This run uses the ASAP7 PDK with modified .lib files. The gates' delay, capacitance and power values were changed, so the results differ from those of the original ASAP7. The other PDK files (.lef, .gds, wire RC) are unchanged.

==> src/rtl/fetch_target_queue_pkg.sv <==
// rtl/fetch_target_queue_pkg.sv - frontend defines shared by the fetch target queue and its entry storage
package fetch_target_queue_pkg;

    localparam int FTQ_DEPTH = 16;
    localparam int FTQ_PTR_W = $clog2(FTQ_DEPTH);
    localparam int FTQ_CNT_W = FTQ_PTR_W + 1;
    localparam int FTQ_PC_W  = 32;
    localparam int FTQ_NUM_W = 3;
    localparam int FTQ_SKID  = 2;

    // Entry packing, MSB first: {startPc, targetPc, taken, instNum}
    localparam int FTQ_ENTRY_W    = 2 * FTQ_PC_W + 1 + FTQ_NUM_W;
    localparam int FTQ_NUM_LSB    = 0;
    localparam int FTQ_TAKEN_LSB  = FTQ_NUM_LSB + FTQ_NUM_W;
    localparam int FTQ_TARGET_LSB = FTQ_TAKEN_LSB + 1;
    localparam int FTQ_START_LSB  = FTQ_TARGET_LSB + FTQ_PC_W;

endpackage

==> src/rtl/ftq_entry_ram.sv <==
// rtl/ftq_entry_ram.sv - fetch target queue entry regfile, one write port and one async read port
module ftq_entry_ram
    import fetch_target_queue_pkg::*;
#(
    parameter int DEPTH = FTQ_DEPTH,
    parameter int WIDTH = FTQ_ENTRY_W,
    parameter int AW    = $clog2(DEPTH)
) (
    input  logic             Clk,
    input  logic             WrEn,
    input  logic [AW-1:0]    WrAddr,
    input  logic [WIDTH-1:0] WrData,
    input  logic [AW-1:0]    RdAddr,
    output logic [WIDTH-1:0] RdData
);

    // Storage is intentionally not reset; validity is tracked by the pointers.
    logic [WIDTH-1:0] mem [DEPTH];

    always_ff @(posedge Clk) begin
        if (WrEn) begin
            mem[WrAddr] <= WrData;
        end
    end

    assign RdData = mem[RdAddr];

endmodule

==> src/rtl/fetch_target_queue.sv <==
// rtl/fetch_target_queue.sv - fetch target queue between branch predictor and decode, with stall/flush handshake
module fetch_target_queue
    import fetch_target_queue_pkg::*;
#(
    parameter int DEPTH = FTQ_DEPTH,
    parameter int PC_W  = FTQ_PC_W,
    parameter int NUM_W = FTQ_NUM_W,
    parameter int SKID  = FTQ_SKID
) (
    input  logic                       Clk,
    input  logic                       Rest,
    input  logic                       FTQStop,
    input  logic                       FTQFlash,
    input  logic                       EnqValid,
    input  logic [PC_W-1:0]            EnqStartPc,
    input  logic [PC_W-1:0]            EnqTargetPc,
    input  logic                       EnqTaken,
    input  logic [NUM_W-1:0]           EnqInstNum,
    output logic                       EnqReady,
    input  logic                       DeqReady,
    output logic                       DeqValid,
    output logic [PC_W-1:0]            DeqStartPc,
    output logic [PC_W-1:0]            DeqTargetPc,
    output logic                       DeqTaken,
    output logic [NUM_W-1:0]           DeqInstNum,
    output logic                       FTQReq,
    output logic [$clog2(DEPTH):0]     Count,
    output logic                       FtqOvf
);

    localparam int PTR_W   = $clog2(DEPTH);
    localparam int CNT_W   = PTR_W + 1;
    localparam int ENTRY_W = 2 * PC_W + 1 + NUM_W;

    logic [PTR_W-1:0]   head;
    logic [PTR_W-1:0]   tail;
    logic [CNT_W-1:0]   occupancy;
    logic               ovfFlag;
    logic               full;
    logic               enqFire;
    logic               deqFire;
    logic               ovfEvent;
    logic [ENTRY_W-1:0] enqEntry;
    logic [ENTRY_W-1:0] headEntry;

    assign full     = (occupancy == CNT_W'(DEPTH));
    assign EnqReady = ~FTQStop & ~full & ~FTQFlash;
    assign DeqValid = (occupancy != '0);
    assign enqFire  = EnqValid & EnqReady;
    assign deqFire  = DeqValid & DeqReady & ~FTQFlash;
    assign ovfEvent = EnqValid & ~FTQStop & ~FTQFlash & full;

    // Only registered occupancy feeds FTQReq, so Ctrl can loop it back as FTQStop combinationally.
    assign FTQReq = (occupancy >= CNT_W'(DEPTH - SKID));
    assign Count  = occupancy;
    assign FtqOvf = ovfFlag;

    always_ff @(posedge Clk) begin
        if (Rest) begin
            head      <= '0;
            tail      <= '0;
            occupancy <= '0;
        end else if (FTQFlash) begin
            head      <= '0;
            tail      <= '0;
            occupancy <= '0;
        end else begin
            if (enqFire) begin
                tail <= tail + 1'b1;
            end
            if (deqFire) begin
                head <= head + 1'b1;
            end
            case ({enqFire, deqFire})
                2'b10:   occupancy <= occupancy + 1'b1;
                2'b01:   occupancy <= occupancy - 1'b1;
                default: occupancy <= occupancy;
            endcase
        end
    end

    // Sticky: survives flashes so software can see the dropped block.
    always_ff @(posedge Clk) begin
        if (Rest) begin
            ovfFlag <= 1'b0;
        end else if (ovfEvent) begin
            ovfFlag <= 1'b1;
        end
    end

    assign enqEntry = {EnqStartPc, EnqTargetPc, EnqTaken, EnqInstNum};

    ftq_entry_ram #(
        .DEPTH (DEPTH),
        .WIDTH (ENTRY_W),
        .AW    (PTR_W)
    ) u_entryRam (
        .Clk    (Clk),
        .WrEn   (enqFire & ~Rest),
        .WrAddr (tail),
        .WrData (enqEntry),
        .RdAddr (head),
        .RdData (headEntry)
    );

    assign {DeqStartPc, DeqTargetPc, DeqTaken, DeqInstNum} = headEntry;

endmodule

==> config.mk <==
export PLATFORM = asap7
export DESIGN_NAME = fetch_target_queue
export DESIGN_NICKNAME = d
export VERILOG_FILES = /design/src/rtl/fetch_target_queue_pkg.sv /design/src/rtl/ftq_entry_ram.sv /design/src/rtl/fetch_target_queue.sv
export SDC_FILE = /design/constraint.sdc
export NUM_CORES = 1
export LEC_CHECK = 0
export ABC_AREA = 1
export BUFFER_PORTS_ARGS = -buffer_cell BUFx2_ASAP7_75t_R
export CORE_MARGIN = 3
export CORE_UTILIZATION = 55
export CORNER = TC
export CTS_BUF_LIST = BUFx16f_ASAP7_75t_R
export CTS_CLUSTER_DIAMETER = 10
export DETAILED_ROUTE_END_ITERATION = 7
export PLACE_DENSITY = 0.74
export SLEW_MARGIN = 15
export SYNTH_ARGS = -nofsm -noshare
export SYNTH_HDL_FRONTEND = slang
export SYNTH_SLANG_ARGS = --single-unit
export TC_NLDM_LIB_FILES = /design/modified/asap7sc7p5t_AO_RVT_TT_nldm_211120.lib /design/modified/asap7sc7p5t_INVBUF_RVT_TT_nldm_220122.lib /design/modified/asap7sc7p5t_OA_RVT_TT_nldm_211120.lib /design/modified/asap7sc7p5t_SIMPLE_RVT_TT_nldm_211120.lib /design/modified/asap7sc7p5t_SEQ_RVT_TT_nldm_220123.lib
==> constraint.sdc <==
# times in ps, capacitances in fF
create_clock -name Clk -period 800 [get_ports Clk]
set_input_delay 40 -clock Clk [delete_from_list [all_inputs] [get_ports Clk]]
set_output_delay 40 -clock Clk [all_outputs]
set_load 5 [all_outputs]
==> asap7_excerpts/config.mk <==
# Some lines of asap7/config.mk
# A value set with ?= is a default, which the design's own settings replace.
export DONT_USE_CELLS          = *x1p*_ASAP7* *xp*_ASAP7*
export DONT_USE_CELLS          += SDF* ICG*
export MIN_ROUTING_LAYER       ?= M2
export MIN_CLK_ROUTING_LAYER   ?= M4
export MAX_ROUTING_LAYER       ?= M7
==> asap7_excerpts/tech.lef <==
# Some lines of asap7/lef/asap7_tech_1x_201209.lef
LAYER M1
  TYPE ROUTING ;
  DIRECTION VERTICAL ;
  PITCH 0.036 ;
  WIDTH 0.018 ;
END M1
LAYER M2
  TYPE ROUTING ;
  DIRECTION HORIZONTAL ;
  WIDTH 0.018 ;
  PITCH 0.045 0.036 ;
END M2
LAYER M3
  TYPE ROUTING ;
  DIRECTION VERTICAL ;
  PITCH 0.036 ;
  WIDTH 0.018 ;
END M3
LAYER M4
  TYPE ROUTING ;
  DIRECTION HORIZONTAL ;
  PITCH 0.048 ;
  WIDTH 0.024 ;
END M4
LAYER M5
  TYPE ROUTING ;
  DIRECTION VERTICAL ;
  PITCH 0.048 ;
  WIDTH 0.024 ;
END M5
LAYER M6
  TYPE ROUTING ;
  DIRECTION HORIZONTAL ;
  PITCH 0.064 ;
  WIDTH 0.032 ;
END M6
LAYER M7
  TYPE ROUTING ;
  DIRECTION VERTICAL ;
  PITCH 0.064 ;
  WIDTH 0.032 ;
  TYPE ROUTING ;
  DIRECTION VERTICAL ;
END M7
# Some lines of asap7/lef/asap7sc7p5t_28_R_1x_220121a.lef
SITE asap7sc7p5t
  CLASS CORE ;
  SIZE 0.054 BY 0.270 ;
END asap7sc7p5t
==> asap7_excerpts/setRC.tcl <==
# Some lines of asap7/setRC.tcl
# kohm/um and fF/um, for estimates until the routed wires are extracted.
set_layer_rc -layer M2 -resistance 4.62311E-02 -capacitance 1.84542E-01
set_layer_rc -layer M3 -resistance 3.63251E-02 -capacitance 1.53955E-01
set_layer_rc -layer M4 -resistance 2.03083E-02 -capacitance 1.89434E-01
set_layer_rc -layer M5 -resistance 1.93005E-02 -capacitance 1.71593E-01
set_layer_rc -layer M6 -resistance 1.18619E-02 -capacitance 1.76146E-01
set_layer_rc -layer M7 -resistance 1.25311E-02 -capacitance 1.47030E-01
set_wire_rc -signal -resistance 3.23151E-02 -capacitance 1.73323E-01
set_wire_rc -clock -resistance 5.13971E-02 -capacitance 1.44549E-01
==> asap7_excerpts/modified/cells.lib <==
/* modified .lib: these are not the original PDK's values */
/* An excerpt, not the whole library; the values are the modified ones that the flow read. Cells:
   for some kinds of gate, the type with the most total area after synthesis of run 1. It also
   covers part of the worst setup path after layout of run 1. Delay tables are given for some arcs
   of that path, cut to the rows and columns near its slews and loads. Of an arc's conditions, only
   those that set its delay on the path are kept. Further tables are examples, with their first few
   index points only. All files have the units and conditions of the first. Everything else is left
   out. */
/* /design/modified/asap7sc7p5t_AO_RVT_TT_nldm_211120.lib (modified) */
library (asap7sc7p5t_AO_RVT_TT_nldm_211120) {
  delay_model : table_lookup;
  capacitive_load_unit (1,ff);
  leakage_power_unit : "1pW";
  time_unit : "1ps";
  voltage_unit : "1V";
  nom_voltage : 0.7;
  lu_table_template (delay_template_7x7_x1) {
    variable_1 : input_net_transition;
    variable_2 : total_output_net_capacitance;
  }
  power_lut_template (power_template_7x7_x1) {
    variable_1 : input_transition_time;
    variable_2 : total_output_net_capacitance;
  }
  cell (AO21x1_ASAP7_75t_R) {
    area : 0.08748;
    leakage_power () {
      value : 57.0265;
    }
    pin (Y) {
      direction : output;
      function : "(A1 * A2) + (B)";
      internal_power () {
        related_pin : "B";
        when : "(!A1 * !A2)";
        rise_power (power_template_7x7_x1) {
          index_1 ("5, 10");
          index_2 ("0.72, 1.44, 2.88");
          values ( \
            "0.150597, 0.156638, 0.161583", \
            "0.144399, 0.150098, 0.155225" \
          );
        }
      }
    }
    pin (A1) {
      direction : input;
      capacitance : 0.45594;
    }
    pin (A2) {
      direction : input;
      capacitance : 0.467416;
    }
    pin (B) {
      direction : input;
      capacitance : 0.468004;
    }
  }
  cell (AOI21x1_ASAP7_75t_R) {
    area : 0.11664;
    pin (Y) {
      direction : output;
      function : "(!A1 * !B) + (!A2 * !B)";
      timing () {
        related_pin : "A1";
        timing_sense : negative_unate;
        timing_type : combinational;
        cell_rise (delay_template_7x7_x1) {
          index_1 ("5, 10, 20");
          index_2 ("0.72, 1.44, 2.88");
          values ( \
            "12.3977, 16.1508, 23.3892", \
            "13.9734, 17.749, 25.0601", \
            "16.7465, 20.9422, 28.2669" \
          );
        }
      }
    }
    pin (A1) {
      direction : input;
      capacitance : 0.912266;
    }
    pin (A2) {
      direction : input;
      capacitance : 0.789897;
    }
    pin (B) {
      direction : input;
      capacitance : 0.930183;
    }
  }
}
/* /design/modified/asap7sc7p5t_INVBUF_RVT_TT_nldm_220122.lib (modified) */
library (asap7sc7p5t_INVBUF_RVT_TT_nldm_211120) {
  lu_table_template (delay_template_7x7_x1) {
    variable_1 : input_net_transition;
    variable_2 : total_output_net_capacitance;
  }
  cell (BUFx2_ASAP7_75t_R) {
    area : 0.0729;
    leakage_power () {
      value : 77.7628;
    }
    pin (Y) {
      direction : output;
      function : "A";
      timing () {
        related_pin : "A";
        timing_sense : positive_unate;
        timing_type : combinational;
        cell_rise (delay_template_7x7_x1) {
          index_1 ("20, 40, 80");
          index_2 ("2.88, 5.76, 11.52");
          values ( \
            "47.2028, 58.3399, 79.6238", \
            "57.424, 68.6774, 90.0523", \
            "71.2028, 82.5378, 104.028" \
          );
        }
      }
    }
    pin (A) {
      direction : input;
      capacitance : 0.662506;
    }
  }
  cell (INVx1_ASAP7_75t_R) {
    area : 0.04374;
    leakage_power () {
      value : 25.0678;
    }
    pin (Y) {
      direction : output;
      function : "!A";
      timing () {
        related_pin : "A";
        timing_sense : negative_unate;
        timing_type : combinational;
        cell_rise (delay_template_7x7_x1) {
          index_1 ("5, 10, 20");
          index_2 ("0.72, 1.44");
          values ( \
            "8.28858, 11.8095", \
            "10.4392, 13.9391", \
            "13.9118, 18.3223" \
          );
        }
      }
    }
    pin (A) {
      direction : input;
      capacitance : 0.51454;
    }
  }
}
/* /design/modified/asap7sc7p5t_OA_RVT_TT_nldm_211120.lib (modified) */
library (asap7sc7p5t_OA_RVT_TT_nldm_211120) {
  lu_table_template (delay_template_7x7_x1) {
    variable_1 : input_net_transition;
    variable_2 : total_output_net_capacitance;
  }
  cell (OAI21x1_ASAP7_75t_R) {
    area : 0.11664;
    leakage_power () {
      value : 67.2408;
    }
    pin (Y) {
      direction : output;
      function : "(!A1 * !A2) + (!B)";
      timing () {
        related_pin : "B";
        timing_sense : negative_unate;
        timing_type : combinational;
        when : "(!A1 * A2)";
        cell_fall (delay_template_7x7_x1) {
          index_1 ("40, 80");
          index_2 ("0.72, 1.44");
          values ( \
            "26.045, 31.6929", \
            "33.665, 41.3045" \
          );
        }
      }
    }
    pin (A1) {
      direction : input;
      capacitance : 1.02341;
    }
    pin (A2) {
      direction : input;
      capacitance : 0.876297;
    }
    pin (B) {
      direction : input;
      capacitance : 1.15063;
    }
  }
}
/* /design/modified/asap7sc7p5t_SIMPLE_RVT_TT_nldm_211120.lib (modified) */
library (asap7sc7p5t_SIMPLE_RVT_TT_nldm_211120) {
  lu_table_template (delay_template_7x7_x1) {
    variable_1 : input_net_transition;
    variable_2 : total_output_net_capacitance;
  }
  power_lut_template (power_template_7x7_x1) {
    variable_1 : input_transition_time;
    variable_2 : total_output_net_capacitance;
  }
  cell (AND2x2_ASAP7_75t_R) {
    area : 0.08748;
    leakage_power () {
      value : 119.829;
    }
    pin (Y) {
      direction : output;
      function : "(A * B)";
      timing () {
        related_pin : "A";
        timing_sense : positive_unate;
        timing_type : combinational;
        cell_rise (delay_template_7x7_x1) {
          index_1 ("5, 10, 20");
          index_2 ("1.44, 2.88");
          values ( \
            "36.8886, 43.6908", \
            "39.188, 45.9698", \
            "43.5705, 50.3406" \
          );
        }
      }
    }
    pin (A) {
      direction : input;
      capacitance : 0.570325;
    }
    pin (B) {
      direction : input;
      capacitance : 0.62106;
    }
  }
  cell (FAx1_ASAP7_75t_R) {
    area : 0.20412;
    leakage_power () {
      value : 97.6069;
    }
    pin (CON) {
      direction : output;
      function : "(!A * !B) + (!A * !CI) + (!B * !CI)";
      timing () {
        related_pin : "A";
        timing_sense : negative_unate;
        timing_type : combinational;
        cell_rise (delay_template_7x7_x1) {
          index_1 ("5, 10, 20");
          index_2 ("0.72, 1.44, 2.88");
          values ( \
            "27.5896, 35.6829, 51.781", \
            "29.8877, 38.0583, 54.1366", \
            "33.9999, 42.1602, 58.3026" \
          );
        }
      }
    }
    pin (SN) {
      direction : output;
      function : "(A * B * !CI) + (A * !B * CI) + (!A * B * CI) + (!A * !B * !CI)";
    }
    pin (A) {
      direction : input;
      capacitance : 1.51638;
    }
    pin (B) {
      direction : input;
      capacitance : 1.65727;
    }
    pin (CI) {
      direction : input;
      capacitance : 1.2404;
    }
  }
  cell (NAND2x1_ASAP7_75t_R) {
    area : 0.08748;
    leakage_power () {
      value : 62.0401;
    }
    pin (Y) {
      direction : output;
      function : "(!A) + (!B)";
      timing () {
        related_pin : "B";
        timing_sense : negative_unate;
        timing_type : combinational;
        cell_rise (delay_template_7x7_x1) {
          index_1 ("40, 80");
          index_2 ("0.72, 1.44, 2.88, 5.76");
          values ( \
            "19.198, 24.3133, 32.2771, 45.1615", \
            "26.0849, 33.1522, 43.9409, 60.3531" \
          );
        }
      }
      internal_power () {
        related_pin : "B";
        rise_power (power_template_7x7_x1) {
          index_1 ("5, 10, 20");
          index_2 ("0.72, 1.44, 2.88");
          values ( \
            "0.319927, 0.332653, 0.342961", \
            "0.307341, 0.317312, 0.328845", \
            "0.29489, 0.302476, 0.313969" \
          );
        }
      }
    }
    pin (A) {
      direction : input;
      capacitance : 0.930772;
    }
    pin (B) {
      direction : input;
      capacitance : 0.930911;
    }
  }
  cell (NOR2x1_ASAP7_75t_R) {
    area : 0.08748;
    leakage_power () {
      value : 50.8789;
    }
    pin (Y) {
      direction : output;
      function : "(!A * !B)";
      timing () {
        related_pin : "A";
        timing_sense : negative_unate;
        timing_type : combinational;
        cell_rise (delay_template_7x7_x1) {
          index_1 ("5, 10, 20");
          index_2 ("0.72, 1.44, 2.88");
          values ( \
            "11.3003, 14.7164, 21.4461", \
            "13.1311, 16.5741, 23.3388", \
            "16.0377, 19.869, 26.6699" \
          );
        }
      }
    }
    pin (A) {
      direction : input;
      capacitance : 0.881197;
    }
    pin (B) {
      direction : input;
      capacitance : 0.895118;
    }
  }
  cell (OR3x1_ASAP7_75t_R) {
    area : 0.08748;
    leakage_power () {
      value : 72.1141;
    }
    pin (Y) {
      direction : output;
      function : "(A) + (B) + (C)";
      timing () {
        related_pin : "A";
        timing_sense : positive_unate;
        timing_type : combinational;
        cell_rise (delay_template_7x7_x1) {
          index_1 ("5, 10");
          index_2 ("0.72, 1.44, 2.88");
          values ( \
            "16.4978, 20.2926, 27.5041", \
            "18.5757, 22.3633, 29.5862" \
          );
        }
      }
    }
    pin (A) {
      direction : input;
      capacitance : 0.656575;
    }
    pin (B) {
      direction : input;
      capacitance : 0.613899;
    }
    pin (C) {
      direction : input;
      capacitance : 0.614216;
    }
  }
  cell (XOR2x2_ASAP7_75t_R) {
    area : 0.16038;
    leakage_power () {
      value : 112.469;
    }
    pin (Y) {
      direction : output;
      function : "(A * !B) + (!A * B)";
      timing () {
        related_pin : "A";
        timing_sense : positive_unate;
        timing_type : combinational;
        when : "!B";
        cell_rise (delay_template_7x7_x1) {
          index_1 ("5, 10, 20");
          index_2 ("1.44, 2.88");
          values ( \
            "25.981, 30.3872", \
            "27.3415, 31.7448", \
            "29.8643, 34.247" \
          );
        }
      }
    }
    pin (A) {
      direction : input;
      capacitance : 1.105;
    }
    pin (B) {
      direction : input;
      capacitance : 1.16644;
    }
  }
}
/* /design/modified/asap7sc7p5t_SEQ_RVT_TT_nldm_220123.lib (modified) */
library (asap7sc7p5t_SEQ_RVT_TT_nldm_220123) {
  lu_table_template (delay_template_7x7) {
    variable_1 : input_net_transition;
    variable_2 : total_output_net_capacitance;
  }
  power_lut_template (passive_power_template_7x1) {
    variable_1 : input_transition_time;
  }
  cell (DFFHQNx1_ASAP7_75t_R) {
    area : 0.2916;
    leakage_power () {
      value : 140.14;
    }
    pin (QN) {
      direction : output;
      function : "IQN";
    }
    pin (CLK) {
      direction : input;
      capacitance : 0.588673;
      internal_power () {
        when : "(!D * !QN)";
        fall_power (passive_power_template_7x1) {
          index_1 ("5, 10");
          values ( \
            "0.682866, 0.678782" \
          );
        }
      }
    }
    pin (D) {
      direction : input;
      capacitance : 0.692939;
    }
    ff (IQN,IQNN) {
      clocked_on : "CLK";
      next_state : "!D";
    }
  }
  cell (DFFHQNx3_ASAP7_75t_R) {
    area : 0.32076;
    pin (QN) {
      direction : output;
      function : "IQN";
      timing () {
        related_pin : "CLK";
        timing_sense : non_unate;
        timing_type : rising_edge;
        cell_fall (delay_template_7x7) {
          index_1 ("20, 40");
          index_2 ("2.88, 5.76");
          values ( \
            "102.88, 113.597", \
            "110.62, 121.336" \
          );
        }
      }
    }
    pin (CLK) {
      direction : input;
      capacitance : 0.589325;
    }
    pin (D) {
      direction : input;
      capacitance : 0.692763;
    }
    ff (IQN,IQNN) {
      clocked_on : "CLK";
      next_state : "!D";
    }
  }
}
The following results are with the modified .lib, not the original.
**Yosys cells after proc, flatten, opt, wreduce, memory -nomap -nowiden**

Memory sizes are Yosys's and may differ from the RTL's. A register that Yosys moved wholly into a read port is not among the register bits.
Cells that the tools add are included.

- Muxes and demuxes: 5
- $add $sub $neg: 4
- Bitwise operators: 13
- $lt $le $gt $ge: 1
- Reductions and logical operators: 3
- Eq/ne operators: 3

Operators by type and width:

| operator | number |
|---|---|
| $pmux W5 S2 | 1 |
| $and A1 B1 Y1 | 9 |
| $add A4 B1 Y4 const B | 2 |
| $mux W4 | 2 |
| $add A5 B1 Y5 const B | 1 |
| $eq A5 B5 Y1 const B | 1 |
| $ge A5 B4 Y1 const B | 1 |
| $reduce_bool A5 Y1 | 1 |
| $sub A5 B1 Y5 const B | 1 |
| $not A1 Y1 | 4 |
| $eq A2 B1 Y1 const B | 1 |
| $eq A2 B2 Y1 const B | 1 |
| $mux W1 | 2 |
| $reduce_bool A2 Y1 | 1 |
| $reduce_or A2 Y1 | 1 |

- Word-level logic and storage cells: 34
- Output and inout port bits: 77
- Register bits: 14
- RAM bits: 1088
- Memories: 1

Memories:

| memory | depth | width | read ports | clocked after memory_dff | write ports | RTL line | source |
|---|---|---|---|---|---|---|---|
| u_entryRam.mem | 16 | 68 | 1 | 1 | 1 | ftq_entry_ram.sv:18 | `logic [WIDTH-1:0] mem [DEPTH];` |

**Longest topological paths before layout**

Gate-level depths: netlist of run 1.

- Word-level depth: 8
- Gate-level depth with buffers: 15
- Gate-level depth less buffers: 15

**Hierarchy**

Synthesis of run 1 repeated with hierarchy kept, for this count alone.

- Cells, all modules: 6993
- Area total of the unflattened synthesis: 868.851 um^2

Modules (own cells, without submodules):

| module | area each (um^2) | cells an instance | seq. area each (um^2) | instances |
|---|---|---|---|---|
| ftq_entry_ram | 855.365 | 6886 | 317.261 | 1 |
| fetch_target_queue | 13.486 | 107 | 4.082 | 1 |

**Worst setup path after synthesis of run 1**

Ideal clock, no wire load.

- Kind: reg-to-output
- Start point: register with a tool-made name
- End point: output DeqStartPc[27]
- Setup slack: 317.1 ps
- Path buffers: 3
- Data arrival time: 442.9 ps
- Stages on the path, launching flop included: 9
- Data required time: 760.0 ps
- Path through: DFFHQNx1 > BUFx3 > BUFx2 > BUFx2 > AO21x1 > AOI21x1 > AOI21x1 > OAI21x1 > NAND2x1

RTL lines:

| what | RTL line | source |
|---|---|---|
| end, declared | fetch_target_queue.sv:22 | `output logic [PC_W-1:0] DeqStartPc,` |

**Use of the excerpt's cells after synthesis of run 1**

Instances and area:

| cell | number | area of all instances (um^2) |
|---|---|---|
| DFFHQNx1 | 1106 | 322.510 |
| NAND2x1 | 2002 | 175.135 |
| AO21x1 | 1676 | 146.616 |
| AOI21x1 | 584 | 68.118 |
| BUFx2 | 610 | 44.469 |
| NOR2x1 | 315 | 27.556 |
| OAI21x1 | 66 | 7.698 |
| INVx1 | 152 | 6.648 |
| OR3x1 | 65 | 5.686 |
| AND2x2 | 20 | 1.750 |
| XOR2x2 | 3 | 0.481 |
| FAx1 | 2 | 0.408 |
| other types (16) | 198 | 25.777 |
| all cells | 6799 | 832.853 |

**Cell delays on the worst setup path of the routed design of run 1**

With extracted wires. A load is pins plus wire; the timer also models wire resistance, so a delay can differ from the table's value at that load.

- Kind: reg-to-output
- Clock arrival at the launching flip-flop: 192.0 ps

Arc by arc:

| cell | timing arc | transitions | wire delay to the input (ps) | input transition (ps) | fanout | output load (fF) | arc delay (ps) |
|---|---|---|---|---|---|---|---|
| DFFHQNx3 | CLK to QN | rise to fall | 0.0 | 37.0 | 2 | 3.89 | 113.1 |
| BUFx3 | A to Y | fall to fall | 0.1 | 47.3 | 5 | 9.63 | 74.0 |
| BUFx12f | A to Y | fall to fall | 2.3 | 53.2 | 92 | 74.19 | 68.3 |
| AO21x1 | A2 to Y | fall to fall | 69.0 | 230.6 | 1 | 0.56 | 63.0 |
| AO21x1 | B to Y | fall to fall | 0.0 | 17.8 | 1 | 1.08 | 32.5 |
| AOI21x1 | A1 to Y | fall to rise | 0.1 | 18.9 | 1 | 1.23 | 19.3 |
| OAI21x1 | B to Y | rise to fall | 0.1 | 43.9 | 1 | 1.06 | 29.5 |
| NAND2x1 | B to Y | fall to rise | 0.1 | 47.5 | 1 | 1.54 | 26.5 |
| BUFx2 | A to Y | rise to rise | 0.3 | 28.9 | 1 | 6.54 | 65.0 |

- Data arrival time: 757.0 ps
- Data required time: 760.0 ps
- Setup slack: 3.0 ps

The following results are with the modified .lib, not the original.
==> results.md, run 1 <==
- Once detail routing completed, the nets flagged for antenna violations numbered 0.
- The y dimension of the die is 44.9 um.
- The category of the worst setup path launch point is a register.
- In this run the worst path has a maximum fanout of 92.
- The first routing iteration left 1255 violations.
- The non-filler instance count after layout is 7169.
- The clock-pin slew on the worst setup and hold paths is 39 ps.
- The number of max-slew violations in the final report is 0.
- The maximum number of pins on one net before global-route repair is 94.
- The register share of total power is 0.523.
- The delay of the slowest critical-path stage is 113 ps.
- The area growth from synthesis to final layout is 4.47%.
- Setup violations remaining at the end of the flow were counted as 0.
- Global routing finished with a remaining overflow of 0.
- Ranked by total cell area, the synthesized netlist is headed by DFFHQNx1_ASAP7_75t_R (39%), NAND2x1_ASAP7_75t_R (21%), AO21x1_ASAP7_75t_R (18%).
- The share of synthesized area in the top cell type comes to 0.387.
- In this run the critical register-to-register path is launched from Count[4].
- The total length of routed wires is 20800 um.
- The kind of end point of the critical path is an output pin.
- Including well taps, the total number of placed cells is 6752.
- The region available for standard cell placement spans 1500 um2.
- The worst hold path begins at EnqTargetPc[24].
- The cell family contributing the most delay on the critical path is buffers and inverters.
- The clock tree synthesis step divided the H-tree into 2 levels.
- The flow ran to the end, and the final reports show no timing, DRC or antenna violations.
- For this run, global-route usage on M4 was measured as 0.0238.
- Counting every net in the synthesized netlist gives 6875.
- The routed design uses 10300 um of M3 wire.
- The distinct cell type count of the synthesized netlist is 28.
- Detailed placement ended at an HPWL of 11300 um.
- Input and output buffers added on the ports amount to 150.
- In the final routing, the length of wire on M2 measures 7630 um.
- The primary flip-flop cell chosen by synthesis mapping is DFFHQNx1_ASAP7_75t_R.
- In the routed layout, each cell is associated on average with a via count of 8.33.
- IR analysis of the VDD net gives a maximum drop of 0.00293 V.
- The clock network fraction of total power is 0.368.
- The combinational group share of total power is 0.109.
- Among all stages on the critical path, the largest delay is contributed by DFFHQNx3_ASAP7_75t_R.
- TritonCTS built the clock tree.
- The final number of hold-violating endpoints came to 0.
- The capture instance of the worst register-to-register path is u_entryRam.mem[3][66].
- The synthesized netlist occupies a cell area of 833 um2.
- The die is 44.9 um wide.
- The signal on the critical path passes through BUFx3 -> BUFx12f -> AO21x1 -> AO21x1 -> AOI21x1 -> OAI21x1 -> NAND2x1 -> BUFx2.
- The clock net in this run drives a total of 1106 sinks.
- The remaining design rule violation count is 0.
- The arrival time at the worst endpoint is 757 ps.
- Derived from the worst setup path, the maximum achievable clock frequency is 1.25 GHz.
- The overall power is 3.83 mW.
- The async set-or-reset flop fraction in the synthesized netlist is 0.
- In this run the deepest clock path goes through 3 buffers.
- For this run, the detailed router's first-pass iteration total came to 4.
- The end point of the worst hold path is u_entryRam.mem[1][28].
- The internal power of the cells totals 2.90 mW.
- The worst register-to-register path has a setup slack of 33 ps.
- The count of max-cap constraint violations is 0.
- The share of the clock period used by the worst path after layout is 0.996.
- The transition time of the tightest slew-check pin is 291 ps.
- STA puts the critical path data required time at 760 ps.
- The number of global-route vias before repair was 53.5k.
- The clock insertion delay at the later pin of the skew report is 196 ps.
- The leakage component of the power is 509 nW.
- The final-layout setup total negative slack is 0 ps.
- The fraction of layout instances using a drive strength above 1 is 0.121.
- The minimum clock period is 797 ps.
- The count of buffering cells on the critical path with inverters included is 3.
- The dominant cell type by count on the critical path is AO21x1_ASAP7_75t_R.
- The number of I/O pins is 151.
- Of the total power, the share spent switching nets is 0.243.
- The worst slew slack as a fraction of its limit is 0.0915.
- Setup repair after global routing could not meet its margin everywhere.
- The mean area per synthesized cell is 0.122 um2.
- The M3 track demand over resource is 0.251.
- The count of state elements after synthesis is 1106.
- Between clock sinks in the finished design, the worst skew comes to 21.7 ps.
- Dividing the detail-routed wire length by the instance count gives 2.90 um.
- The global-route track usage on M2 is 0.289.
- Summed over all nets, the switching power comes to 0.932 mW.
- M2 is the most crowded layer.
- The cell with the most instances after synthesis is NAND2x1_ASAP7_75t_R.
- In this run the core area contains 143 standard-cell rows.
- The gate count after technology mapping is 6799.
- The first global-routing pass estimated 30900 um of wire.
- Routability-driven placement finished with a final weighted congestion of 0.564.
- The floorplan step defined a die boundary enclosing 2020 um2.
- For this run, the number of Yosys warnings is 1.
- The root buffer cell chosen for the clock tree is BUFx16f_ASAP7_75t_R.
- The worst setup path category is register to output pin.
- The synthesized design spends more area on one cell type than any other, namely DFFHQNx1_ASAP7_75t_R.
- In the final design database the tool counted 6842 nets.
- The worst hold path passes through 5 cells.
- The count of vias placed by the detailed router is 59.7k.
- Of the synthesized area, sequential elements account for 0.387.
- The overall track demand over capacity in global routing is 0.120.
- The M4 wire length is 2520 um.
- Measured in cells, the most critical reg-to-reg path has a length of 10.
- Clock tree synthesis inserted a total of 56 buffers.
- Power spread over the standard cell area amounts to 4400 nW/um2.
- The number of inserted diodes is 0.
- The initial utilization of the core area, before any placement, comes to 0.555.
- The classification of the worst-slack hold path is input port to register.
- The commonest cells after synthesis are NAND2x1_ASAP7_75t_R (2002), AO21x1_ASAP7_75t_R (1676), DFFHQNx1_ASAP7_75t_R (1106), BUFx2_ASAP7_75t_R (610), AOI21x1_ASAP7_75t_R (584).
==> cells in the final DEF, fill, tap and decap left out, types with 3 or more instances in the layout <==
master                    instances
AND2x2_ASAP7_75t_R               20
AND3x1_ASAP7_75t_R                3
AO21x1_ASAP7_75t_R             1676
AOI211x1_ASAP7_75t_R              3
AOI21x1_ASAP7_75t_R             584
BUFx12f_ASAP7_75t_R              15
BUFx16f_ASAP7_75t_R              67
BUFx2_ASAP7_75t_R               435
BUFx24_ASAP7_75t_R                5
BUFx3_ASAP7_75t_R                46
BUFx4f_ASAP7_75t_R                6
BUFx6f_ASAP7_75t_R               75
CKINVDCx6p67_ASAP7_75t_R          4
CKINVDCx8_ASAP7_75t_R             3
DFFHQNx1_ASAP7_75t_R           1102
DFFHQNx3_ASAP7_75t_R              4
INVx1_ASAP7_75t_R               155
INVx2_ASAP7_75t_R                10
INVx3_ASAP7_75t_R                 3
INVx4_ASAP7_75t_R                16
INVx5_ASAP7_75t_R                 6
NAND2x1_ASAP7_75t_R            2002
NAND2x2_ASAP7_75t_R               5
NAND3x1_ASAP7_75t_R              12
NOR2x1_ASAP7_75t_R              315
NOR2x2_ASAP7_75t_R               18
NOR3x1_ASAP7_75t_R                4
OA21x2_ASAP7_75t_R               68
OAI21x1_ASAP7_75t_R              66
OR2x2_ASAP7_75t_R                 3
OR3x1_ASAP7_75t_R                65
XOR2x2_ASAP7_75t_R                3
==> power groups by stage <==
stage               logic (mW)  registers [mW]  clock network [mW]
finish                   0.418            2.00                1.41
global route             0.435            2.01                1.45
global placement         0.389            2.09                   0
floorplan                0.328            2.09                   0
CTS                      0.417            2.00                1.41
detailed placement       0.391            2.09                   0
==> worst max path at each step <==
stage               slack, ps         endpoint  startpoint  cells after the start
global placement          137  DeqTargetPc[12]    register                      8
finish                      3    DeqStartPc[7]    register                      8
detailed placement        133  DeqTargetPc[20]    register                      8
CTS                         5   DeqStartPc[31]    register                      9
global route               -3    DeqStartPc[7]    register                      8
floorplan                 317   DeqStartPc[27]    register                      8
==> cell families (layout without fill, tap and decap cells) <==
family                   Yosys count  in the layout  synth area share
adder cells (fa/ha/maj)            2              2          0.000490
AND/OR/NAND/NOR                 2448           2448             0.260
AO/OA/AOI/OAI                   2397           2397             0.276
flip-flops                      1106           1106             0.387
XOR/XNOR                           3              3          0.000578
buffers and inverters            843            855            0.0753
==> stage by stage <==
step | setup WS, ps | utilization | area [um2] | hold WS [ps]
6_report | 3.00 | 0.580 | 870 | 17.6
5_1_grt | -3.48 | 0.580 | 870 | 8.71
4_1_cts | 4.60 | 0.577 | 867 | 0.123
2_1_floorplan | 317 | - | 833 | 47.2
3_5_place_dp | 133 | 0.544 | 817 | 71.5
3_3_place_gp | 137 | 0.544 | 817 | 70.7
==> area by class of cell <==
| cell class | count | area [um2] |
|---|---|---|
| Tap cell | 358 | 10.4 |
| Clock buffer | 60 | 19.2 |
| Inverter | 158 | 7.90 |
| Clock inverter | 43 | 5.69 |
| Multi-Input combinational cell | 4850 | 448 |
| Fill cell | 7777 | 631 |
| Sequential cell | 1106 | 323 |
| Timing Repair inverter | 1 | 0.117 |
| Timing Repair Buffer | 593 | 56.4 |
==> per-layer routing <==
metal,part of all wire,vias up
M4,0.12,301
M7,0,-
M2,0.37,33337
M5,0.015,4
M6,0.000096,0
M3,0.50,4090
M1,-,22011
==> what timing repair did <==
item,4_1_cts,5_1_grt
setup buffers,9,0
hold buffers,292,0
resized for setup,32,29
cloned,5,5
setup endpoints to repair,68,27
endpoints found under the hold margin,1106,0
pin swaps,0,1
==> worst reg2reg max path: cells and delay by family, from the launching register on <==
kind	cells	stage delay, ps
buf+inv	4	246
simple gates	4	318
compound gates	2	55
flops	1	119
==> sequential cells by signal (all words and copies together), names as in the netlist, named ones only <==
name,count
Count,5
FtqOvf,1
head,4
tail,4
u_entryRam.mem,1088
(Power assumes the default switching activity.)
==> inputs of run 2 (changes only) <==
ABC_AREA = not set   (was 1)
The following results are with the modified .lib, not the original.
==> results.md, run 2 <==
- The utilization after layout is 0.605 (+0.0256).
- The H-tree depth is 2 (unchanged).
- The library cell used most frequently in the layout, excluding fill and tap cells, is DFFHQNx1_ASAP7_75t_R.
- The detailed placement HPWL is 9190 um (-19%).
- STA classifies the critical path startpoint as a register.
- The maximum vdd drop was 0.00370 V (+26%).
- The combined area of all synthesized cells is 757 um2 (-9.1%).
- The worst setup path is captured at an output pin.
- The die area is 1860 um2 (-7.9%).
- The average detailed-routed wire length per instance is 2.76 um (-4.8%).
- Setup repair after global routing could not meet its margin everywhere.
- The net count after synthesis is 6134 (-11%).
- The primary flip-flop cell chosen by synthesis mapping is DFFHQNx1_ASAP7_75t_R.
- The minimum clock period is 839 ps (+42.3 ps).
- The clock buffer count from CTS is 55 (-1.8%).
- The residual antenna-violating net count after detailed routing is 0 (unchanged).
- By area the synthesized netlist is led by DFFHQNx1_ASAP7_75t_R (43%), NAND2x1_ASAP7_75t_R (13%), AO21x1_ASAP7_75t_R (8.4%).
- The remaining design rule violation count is 0 (unchanged).
- The overall track demand over capacity in global routing was 0.110 (-0.00940).
- The arrival time at the worst endpoint is 799 ps (+42 ps).
- The area fraction of the dominant cell type after synthesis came to 0.426 (+0.0387).
- The gate count after technology mapping is 6058 (-11%).
- The checks that failed: negative setup slack.
- The starting density of the core came to 0.557 (+0.00178).
- The worst slew slack as a fraction of its limit is 0.0376 (-0.0539).
- The Yosys warning count is 1 (unchanged).
- The final weighted congestion in routability-driven placement is 0.558 (-1.1%).
- The largest buffer count on any clock path was 3 (unchanged).
- The wire length of the first global-routing pass is 26400 um (-15%).
- In this run the worst hold path is classified as input port to register.
- The number of cells in the design after placement is 6088 (-9.8%).
- The violation count after the first detailed-route iteration is 1348 (+7.4%).
- The number of clock sinks came to 1106 (unchanged).
- The clock insertion delay at the later pin of the skew report is 191 ps (-5 ps).
- The die span in x came to 43.1 um (-4.0%).
- The overflow left after global routing is 0 (unchanged).
- The total of buffers placed on input and output ports was 150 (unchanged).
- The number of global-route vias before repair is 46.6k (-13%).
- The number of cell rows is 136 (-4.9%).
- Among all cell types in the netlist, the one instantiated most often is DFFHQNx1_ASAP7_75t_R.
- The async set-or-reset flop fraction in the synthesized netlist is 0 (unchanged).
- The ratio of total power to cell area came to 4760 nW/um2 (+8.0%).
- Ranked by instance count, the synthesized netlist is headed by DFFHQNx1_ASAP7_75t_R (1106), NAND2x1_ASAP7_75t_R (1102), AO21x1_ASAP7_75t_R (731), OA21x2_ASAP7_75t_R (552), INVx1_ASAP7_75t_R (550).
- The number of inserted diodes came to 0 (unchanged).
- The count of vias placed by the detailed router is 54.1k (-9.4%).
- The final-report setup violation count is 50 (+50).
- The mean area per synthesized cell is 0.125 um2 (+2.0%).
- The non-filler instance count after layout is 6565 (-8.4%).
- The transition time of the tightest slew-check pin is 308 ps (+17.2 ps).
- The clock tree from TritonCTS is built.
- In the layout the commonest cells are DFFHQNx1_ASAP7_75t_R (1102), NAND2x1_ASAP7_75t_R (1099), AO21x1_ASAP7_75t_R (723), INVx1_ASAP7_75t_R (552), OA21x2_ASAP7_75t_R (552).
- The minimum hold slack is 28.5 ps (+10.9 ps).
- The share of the clock period used by the worst path after layout was 1.05 (+0.0529).
- The final number of hold-violating endpoints is 0 (unchanged).
- The flow ran to the end, but the final reports show violations.
- The timing-limited maximum frequency is 1.19 GHz (-5.0%).
- The final worst slack was -39.3 ps (-42.3 ps).
- The final net count is 6255 (-8.6%).
- The post-route clock skew came to 19.6 ps (-2.14 ps).
- The largest fanout on the critical path is 62 (-33%).
- The required time at the endpoint of the critical path was 760 ps (about the same).
- The root cell of the clock tree is BUFx16f_ASAP7_75t_R.
- The flip-flop count of the largest register, all copies and words added is 1088 (unchanged).
- The distinct cell type count of the synthesized netlist is 32 (+14%).
- The library cell with the largest summed area after synthesis is DFFHQNx1_ASAP7_75t_R.
- The critical path in this run is classified as register to output pin.
- The area of the core is 1360 um2 (-9.4%).
- The count of state elements after synthesis was 1106 (unchanged).
- The count of max-cap constraint violations is 0 (unchanged).
- The maximum number of pins on one net before global-route repair is 137 (+46%).
- The via-per-instance ratio came to 8.25 (-1.0%).
- The fraction of layout instances using a drive strength above 1 is 0.292 (+0.171).
- The y dimension of the die is 43.1 um (-4.0%).
- The clock-pin slew on the worst setup and hold paths is 37 ps (-2 ps).
- The number of max-slew violations in the final report came to 0 (unchanged).
- The leakage component of the power was 526 nW (+3.3%).
- The number of detailed-routing iterations run before antenna repair is 5 (+1).
- The total length of routed wires is 18100 um (-13%).
- The number of I/O pins was 151 (unchanged).
- The part of the Yosys area used for sequential elements came to 0.426 (+0.0387).
- Relative to the synthesized area, the layout overhead comes to 8.74%.
- The register with the most flip-flops in the final layout is u_entryRam.mem.
- The overall power is 3.92 mW (+2.2%).
[run 2: changes by cell type after synthesis, moves of 398 or more]
| cell | before | now |
|---|---|---|
| NAND2x1_ASAP7_75t_R | 2002 | 1102 |
| INVx1_ASAP7_75t_R | 152 | 550 |
| OA21x2_ASAP7_75t_R | 68 | 552 |
| AO21x1_ASAP7_75t_R | 1676 | 731 |
| AOI21x1_ASAP7_75t_R | 584 | 8 |
| OA211x2_ASAP7_75t_R | 0 | 475 |
[run 2: cell families (layout without fill, tap and decap cells)]
family,Yosys count,after routing,share of synthesized area
flops,1106,1106,0.426
compound gates,1922,1922,0.258
buf+inv,1124,1290,0.0932
fa+ha+maj,2,2,0.000539
simple gates,1898,1898,0.221
xor+xnor,6,6,0.00127
[run 2: where the power goes]
group	switching (mW)	total (mW)	leakage, nW	internal (mW)
sequential	0.0331	2.04	146	2.01
combinational	0.187	0.491	361	0.304
clock	0.699	1.39	19.6	0.687
total	0.918	3.92	526	3.00
[run 2: worst max-delay path: stages, from the launching register on]
cell and delay, ps:
DFFHQNx3_ASAP7_75t_R 112, BUFx12f_ASAP7_75t_R 64, CKINVDCx16_ASAP7_75t_R 27, BUFx4f_ASAP7_75t_R 106, OA211x2_ASAP7_75t_R 80, OR3x1_ASAP7_75t_R 40, AND3x1_ASAP7_75t_R 34, AO21x1_ASAP7_75t_R 33
BUFx2_ASAP7_75t_R 56
[run 2: routing by layer]
| layer | GRT usage | wire [um] | vias up |
|---|---|---|---|
| M1 | - | - | 20334 |
| M2 | 0.274 | 6850 | 29919 |
| M3 | 0.220 | 8530 | 3639 |
| M4 | 0.0248 | 2420 | 250 |
| M5 | 0.0155 | 323 | 2 |
| M6 | 0 | 1 | 0 |
| M7 | 0 | 0 | - |
[run 2: timing repair]
action / CTS / global route
setup buffers: 13 / 1
endpoints found under the setup margin: 68 / 68
hold buffers: 283 / 0
pin swaps: 53 / 44
hold endpoints to repair: 1106 / 0
resized for setup: 229 / 113
cloned: 49 / 25
[run 2: through the flow]
| step | instance area (um2) | setup TNS [ps] | setup slack [ps] |
|---|---|---|---|
| finish | 823 | -729 | -39.3 |
| CTS | 814 | -453 | -14.4 |
| floorplan | 757 | 0 | 168 |
| global route | 823 | -1956 | -50.8 |
| global placement | 749 | 0 | 106 |
| detailed placement | 749 | 0 | 106 |
[run 2: final cells by class]
cell class,count,area (um2)
Timing Repair inverter,1,0.117
Multi-Input combinational cell,3828,364
Clock buffer,58,18.6
Fill cell,6887,537
Tap cell,341,9.94
Sequential cell,1106,323
Inverter,553,25.1
Timing Repair Buffer,634,76.7
Clock inverter,44,5.83
[run 2: worst paths after layout]
kind | from | end | slack, ps | cells after the start
max | register | DeqStartPc[31] | -39 | 8
min | FTQStop | tail[2] | 29 | 7
max reg2reg | Count[3] | u_entryRam.mem[10][20] | 77 | 8
min reg2reg | u_entryRam.mem[2][40] | u_entryRam.mem[2][40] | 75 | 1
==> inputs of run 3 (changes only) <==
PLACE_DENSITY = 0.77   (was 0.74)
clock period = 740 ps   (was 800 ps; I/O delays follow)
The following results are with the modified .lib, not the original.
==> results.md, run 3 (synthesized netlist as in run 2, its figures left out) <==
- The clock insertion delay at the later pin of the skew report is 194 ps (+2 ps).
- The final-report setup violation count was 68 (+36%).
- The fraction of layout instances using a drive strength above 1 came to 0.284 (-0.00778).
- The residual antenna-violating net count after detailed routing came to 0 (unchanged).
- The total length of routed M3 wires is 8080 um (-5.3%).
- The number of cell rows is 136 (unchanged).
- The clock network fraction of total power is 0.361 (+0.007).
- The detailed placement HPWL is 9010 um (-2.0%).
- The utilization after layout is 0.594 (-0.0111).
- The area of the core was 1360 um2 (unchanged).
- The total of buffers placed on input and output ports is 150 (unchanged).
- The largest buffer count on any clock path is 3 (unchanged).
- The largest fanout on the critical path is 42 (-32%).
- The die span in x came to 43.1 um (unchanged).
- The share of the clock period used by the worst path after layout is 1.14.
- The number of stages on the worst hold path is 6 (-1).
- The switching part of the total power is 0.230 (-0.00463).
- Relative to the synthesized area, the layout overhead comes to 6.74%.
- The number of max-slew violations in the final report is 0 (unchanged).
- The final net count is 6195 (-0.96%).
- The transition time of the tightest slew-check pin is 258 ps (-49.6 ps).
- The total length of routed wires is 17100 um (-5.9%).
- The M4 wire length is 2300 um (-4.9%).
- Derived from the worst setup path, the maximum achievable clock frequency is 1.18 GHz.
- The clock-pin slew on the worst setup and hold paths is 39 ps (+2 ps).
- The final weighted congestion in routability-driven placement came to 0.555 (-0.56%).
- The capture instance of the worst register-to-register path is u_entryRam.mem[6][38].
- The die area came to 1860 um2 (unchanged).
- The path with the worst hold slack has its endpoint at FtqOvf.
- The H-tree depth is 2 (unchanged).
- The number of detailed-routing iterations run before antenna repair is 4 (-1).
- The register share of total power is 0.516 (-0.005).
- The startpoint of the tightest hold check path is Rest.
- The flip-flop count of the largest register, all copies and words added is 1088 (unchanged).
- The required time at the endpoint of the critical path was 703 ps (-57 ps).
- The final worst slack is -105 ps (-65.3 ps).
- The ratio of total power to cell area came to 5290 nW/um2 (+11%).
- The routed design could run at a clock period as short as 845 ps.
- The wire length of the first global-routing pass is 25600 um (-3.0%).
- The clock tree from TritonCTS is built.
- u_entryRam.mem holds more flip-flops than any other register.
- The count of cells along the worst register-to-register path is 7 (-1).
- The reg2reg setup slack was 63 ps (-14 ps).
- The leakage component of the power came to 499 nW (-5.2%).
- The overall power is 4.27 mW (+9.2%).
- The detailed-routing wirelength on M2 came to 6390 um (-6.8%).
- The number of clock sinks is 1106 (unchanged).
- The maximum number of pins on one net before global-route repair came to 137 (unchanged).
- The worst slew slack as a fraction of its limit is 0.193 (+0.155).
- The overall track demand over capacity in global routing is 0.105 (-0.00497).
- The number of global-route vias before repair is 47.0k (+0.83%).
- The maximum vdd drop is 0.00348 V (-5.8%).
- The via-per-instance ratio is 8.22 (-0.28%).
- The net switching power figure was 0.983 mW (+7.0%).
- The arrival time at the worst endpoint is 808 ps (+8 ps).
- The count of max-cap constraint violations was 0 (unchanged).
- The count of vias placed by the detailed router came to 53.5k (-1.2%).
- The final-layout setup total negative slack is -4401 ps (-3672 ps).
- The cell-internal power is 3.29 mW (+9.8%).
- The top cell types in the final layout, fill and taps aside, are DFFHQNx1_ASAP7_75t_R (1102), NAND2x1_ASAP7_75t_R (1100), AO21x1_ASAP7_75t_R (723), INVx1_ASAP7_75t_R (555), OA21x2_ASAP7_75t_R (552).
- The number of inserted diodes is 0 (unchanged).
- The worst slack at placement is 70.1 ps (-35.9 ps).
- The kind of end point of the critical path is an output pin.
- The combinational group share of total power is 0.124 (about the same).
- The root cell of the clock tree is BUFx16f_ASAP7_75t_R.
- The final number of hold-violating endpoints is 0 (unchanged).
- The y dimension of the die is 43.1 um (unchanged).
- The number of I/O pins is 151 (unchanged).
- Leaving out fill and tap cells, the most frequent cell in the layout is DFFHQNx1_ASAP7_75t_R.
- The worst setup path category is register to output pin.
- The post-route clock skew was 23.1 ps (+3.49 ps).
- The starting density of the core came to 0.557 (unchanged).
- The overflow left after global routing was 0 (unchanged).
- The reg-to-reg critical path startpoint is Count[3].
- The final reports fail on negative setup slack.
- The worst hold path belongs to the class input port to register.
- The run finished, with violations left.
- The remaining design rule violation count came to 0 (unchanged).
- The average detailed-routed wire length per instance is 2.62 um (-5.0%).
- The violation count after the first detailed-route iteration is 1282 (-4.9%).
- The worst setup path is launched from a register.
- The clock buffer count from CTS is 54 (-1.8%).
- Setup repair after global routing could not meet its margin everywhere.
run 3: cell count changes in the layout (fill, tap and decap cells not counted), moves of 5 or more:
| cell | change |
|---|---|
| BUFx12f_ASAP7_75t_R | -43 |
| BUFx16f_ASAP7_75t_R | -6 |
| BUFx2_ASAP7_75t_R | +6 |
| BUFx3_ASAP7_75t_R | -5 |
| BUFx6f_ASAP7_75t_R | -5 |
| CKINVDCx16_ASAP7_75t_R | -5 |
run 3: what timing repair did:
| action | in CTS | in global routing |
|---|---|---|
| hold buffers | 286 | 0 |
| gates cloned | 9 | 6 |
| resized for setup | 120 | 64 |
| pin swaps | 96 | 46 |
| setup endpoints to repair | 68 | 68 |
| endpoints found under the hold margin | 1106 | 0 |
| setup buffers | 9 | 1 |
run 3: worst max path at each step:
stage	start	endpoint	slack, ps	depth (start not counted)
detailed placement	register	DeqStartPc[4]	70	7
floorplan	Count[2]	Count[3]	108	11
global route	register	DeqTargetPc[8]	-121	7
CTS	register	DeqInstNum[2]	-83	7
global placement	register	DeqStartPc[4]	71	7
finish	register	DeqTargetPc[6]	-105	7
run 3: worst max-delay path, stage by stage, from the launching register on:
cell and delay, ps:
DFFHQNx3_ASAP7_75t_R 139, BUFx24_ASAP7_75t_R 93, BUFx12f_ASAP7_75t_R 99, OA211x2_ASAP7_75t_R 71, OR3x1_ASAP7_75t_R 40, AND3x1_ASAP7_75t_R 37
AO21x1_ASAP7_75t_R 36, BUFx6f_ASAP7_75t_R 45
run 3: cell type report:
| type | instances | area, um2 |
|---|---|---|
| sequential | 1106 | 323 |
| multi-input combinational | 3828 | 364 |
| tap | 341 | 9.94 |
| clock inverter | 35 | 4.45 |
| inverter | 553 | 24.7 |
| timing repair buffer | 576 | 61.6 |
| clock buffer | 64 | 20.5 |
| fill | 6852 | 552 |
run 3: per-layer routing:
metal / vias to the layer above / track usage / part of all wire
M7: - / 0 / 0
M6: 0 / 0 / 0
M5: 0 / 0.0118 / 0.017
M4: 224 / 0.0200 / 0.13
M3: 3562 / 0.211 / 0.47
M2: 29482 / 0.267 / 0.37
M1: 20212 / - / -
run 3: power by group through the flow:
stage	Combinational [mW]	Clock, mW	Sequential [mW]
finish	0.529	1.54	2.20
global route	0.549	1.59	2.21
CTS	0.516	1.54	2.21
detailed placement	0.450	0	2.30
global placement	0.448	0	2.30
floorplan	0.369	0	2.30
run 3: metrics by stage:
stage,hold slack (ps),std cells,cell area (um2)
2_1_floorplan,33.5,6058,757
3_3_place_gp,76.1,6088,750
3_5_place_dp,77.0,6090,750
4_1_cts,1.01,6493,804
5_1_grt,14.8,6503,808
6_report,22.7,6503,808
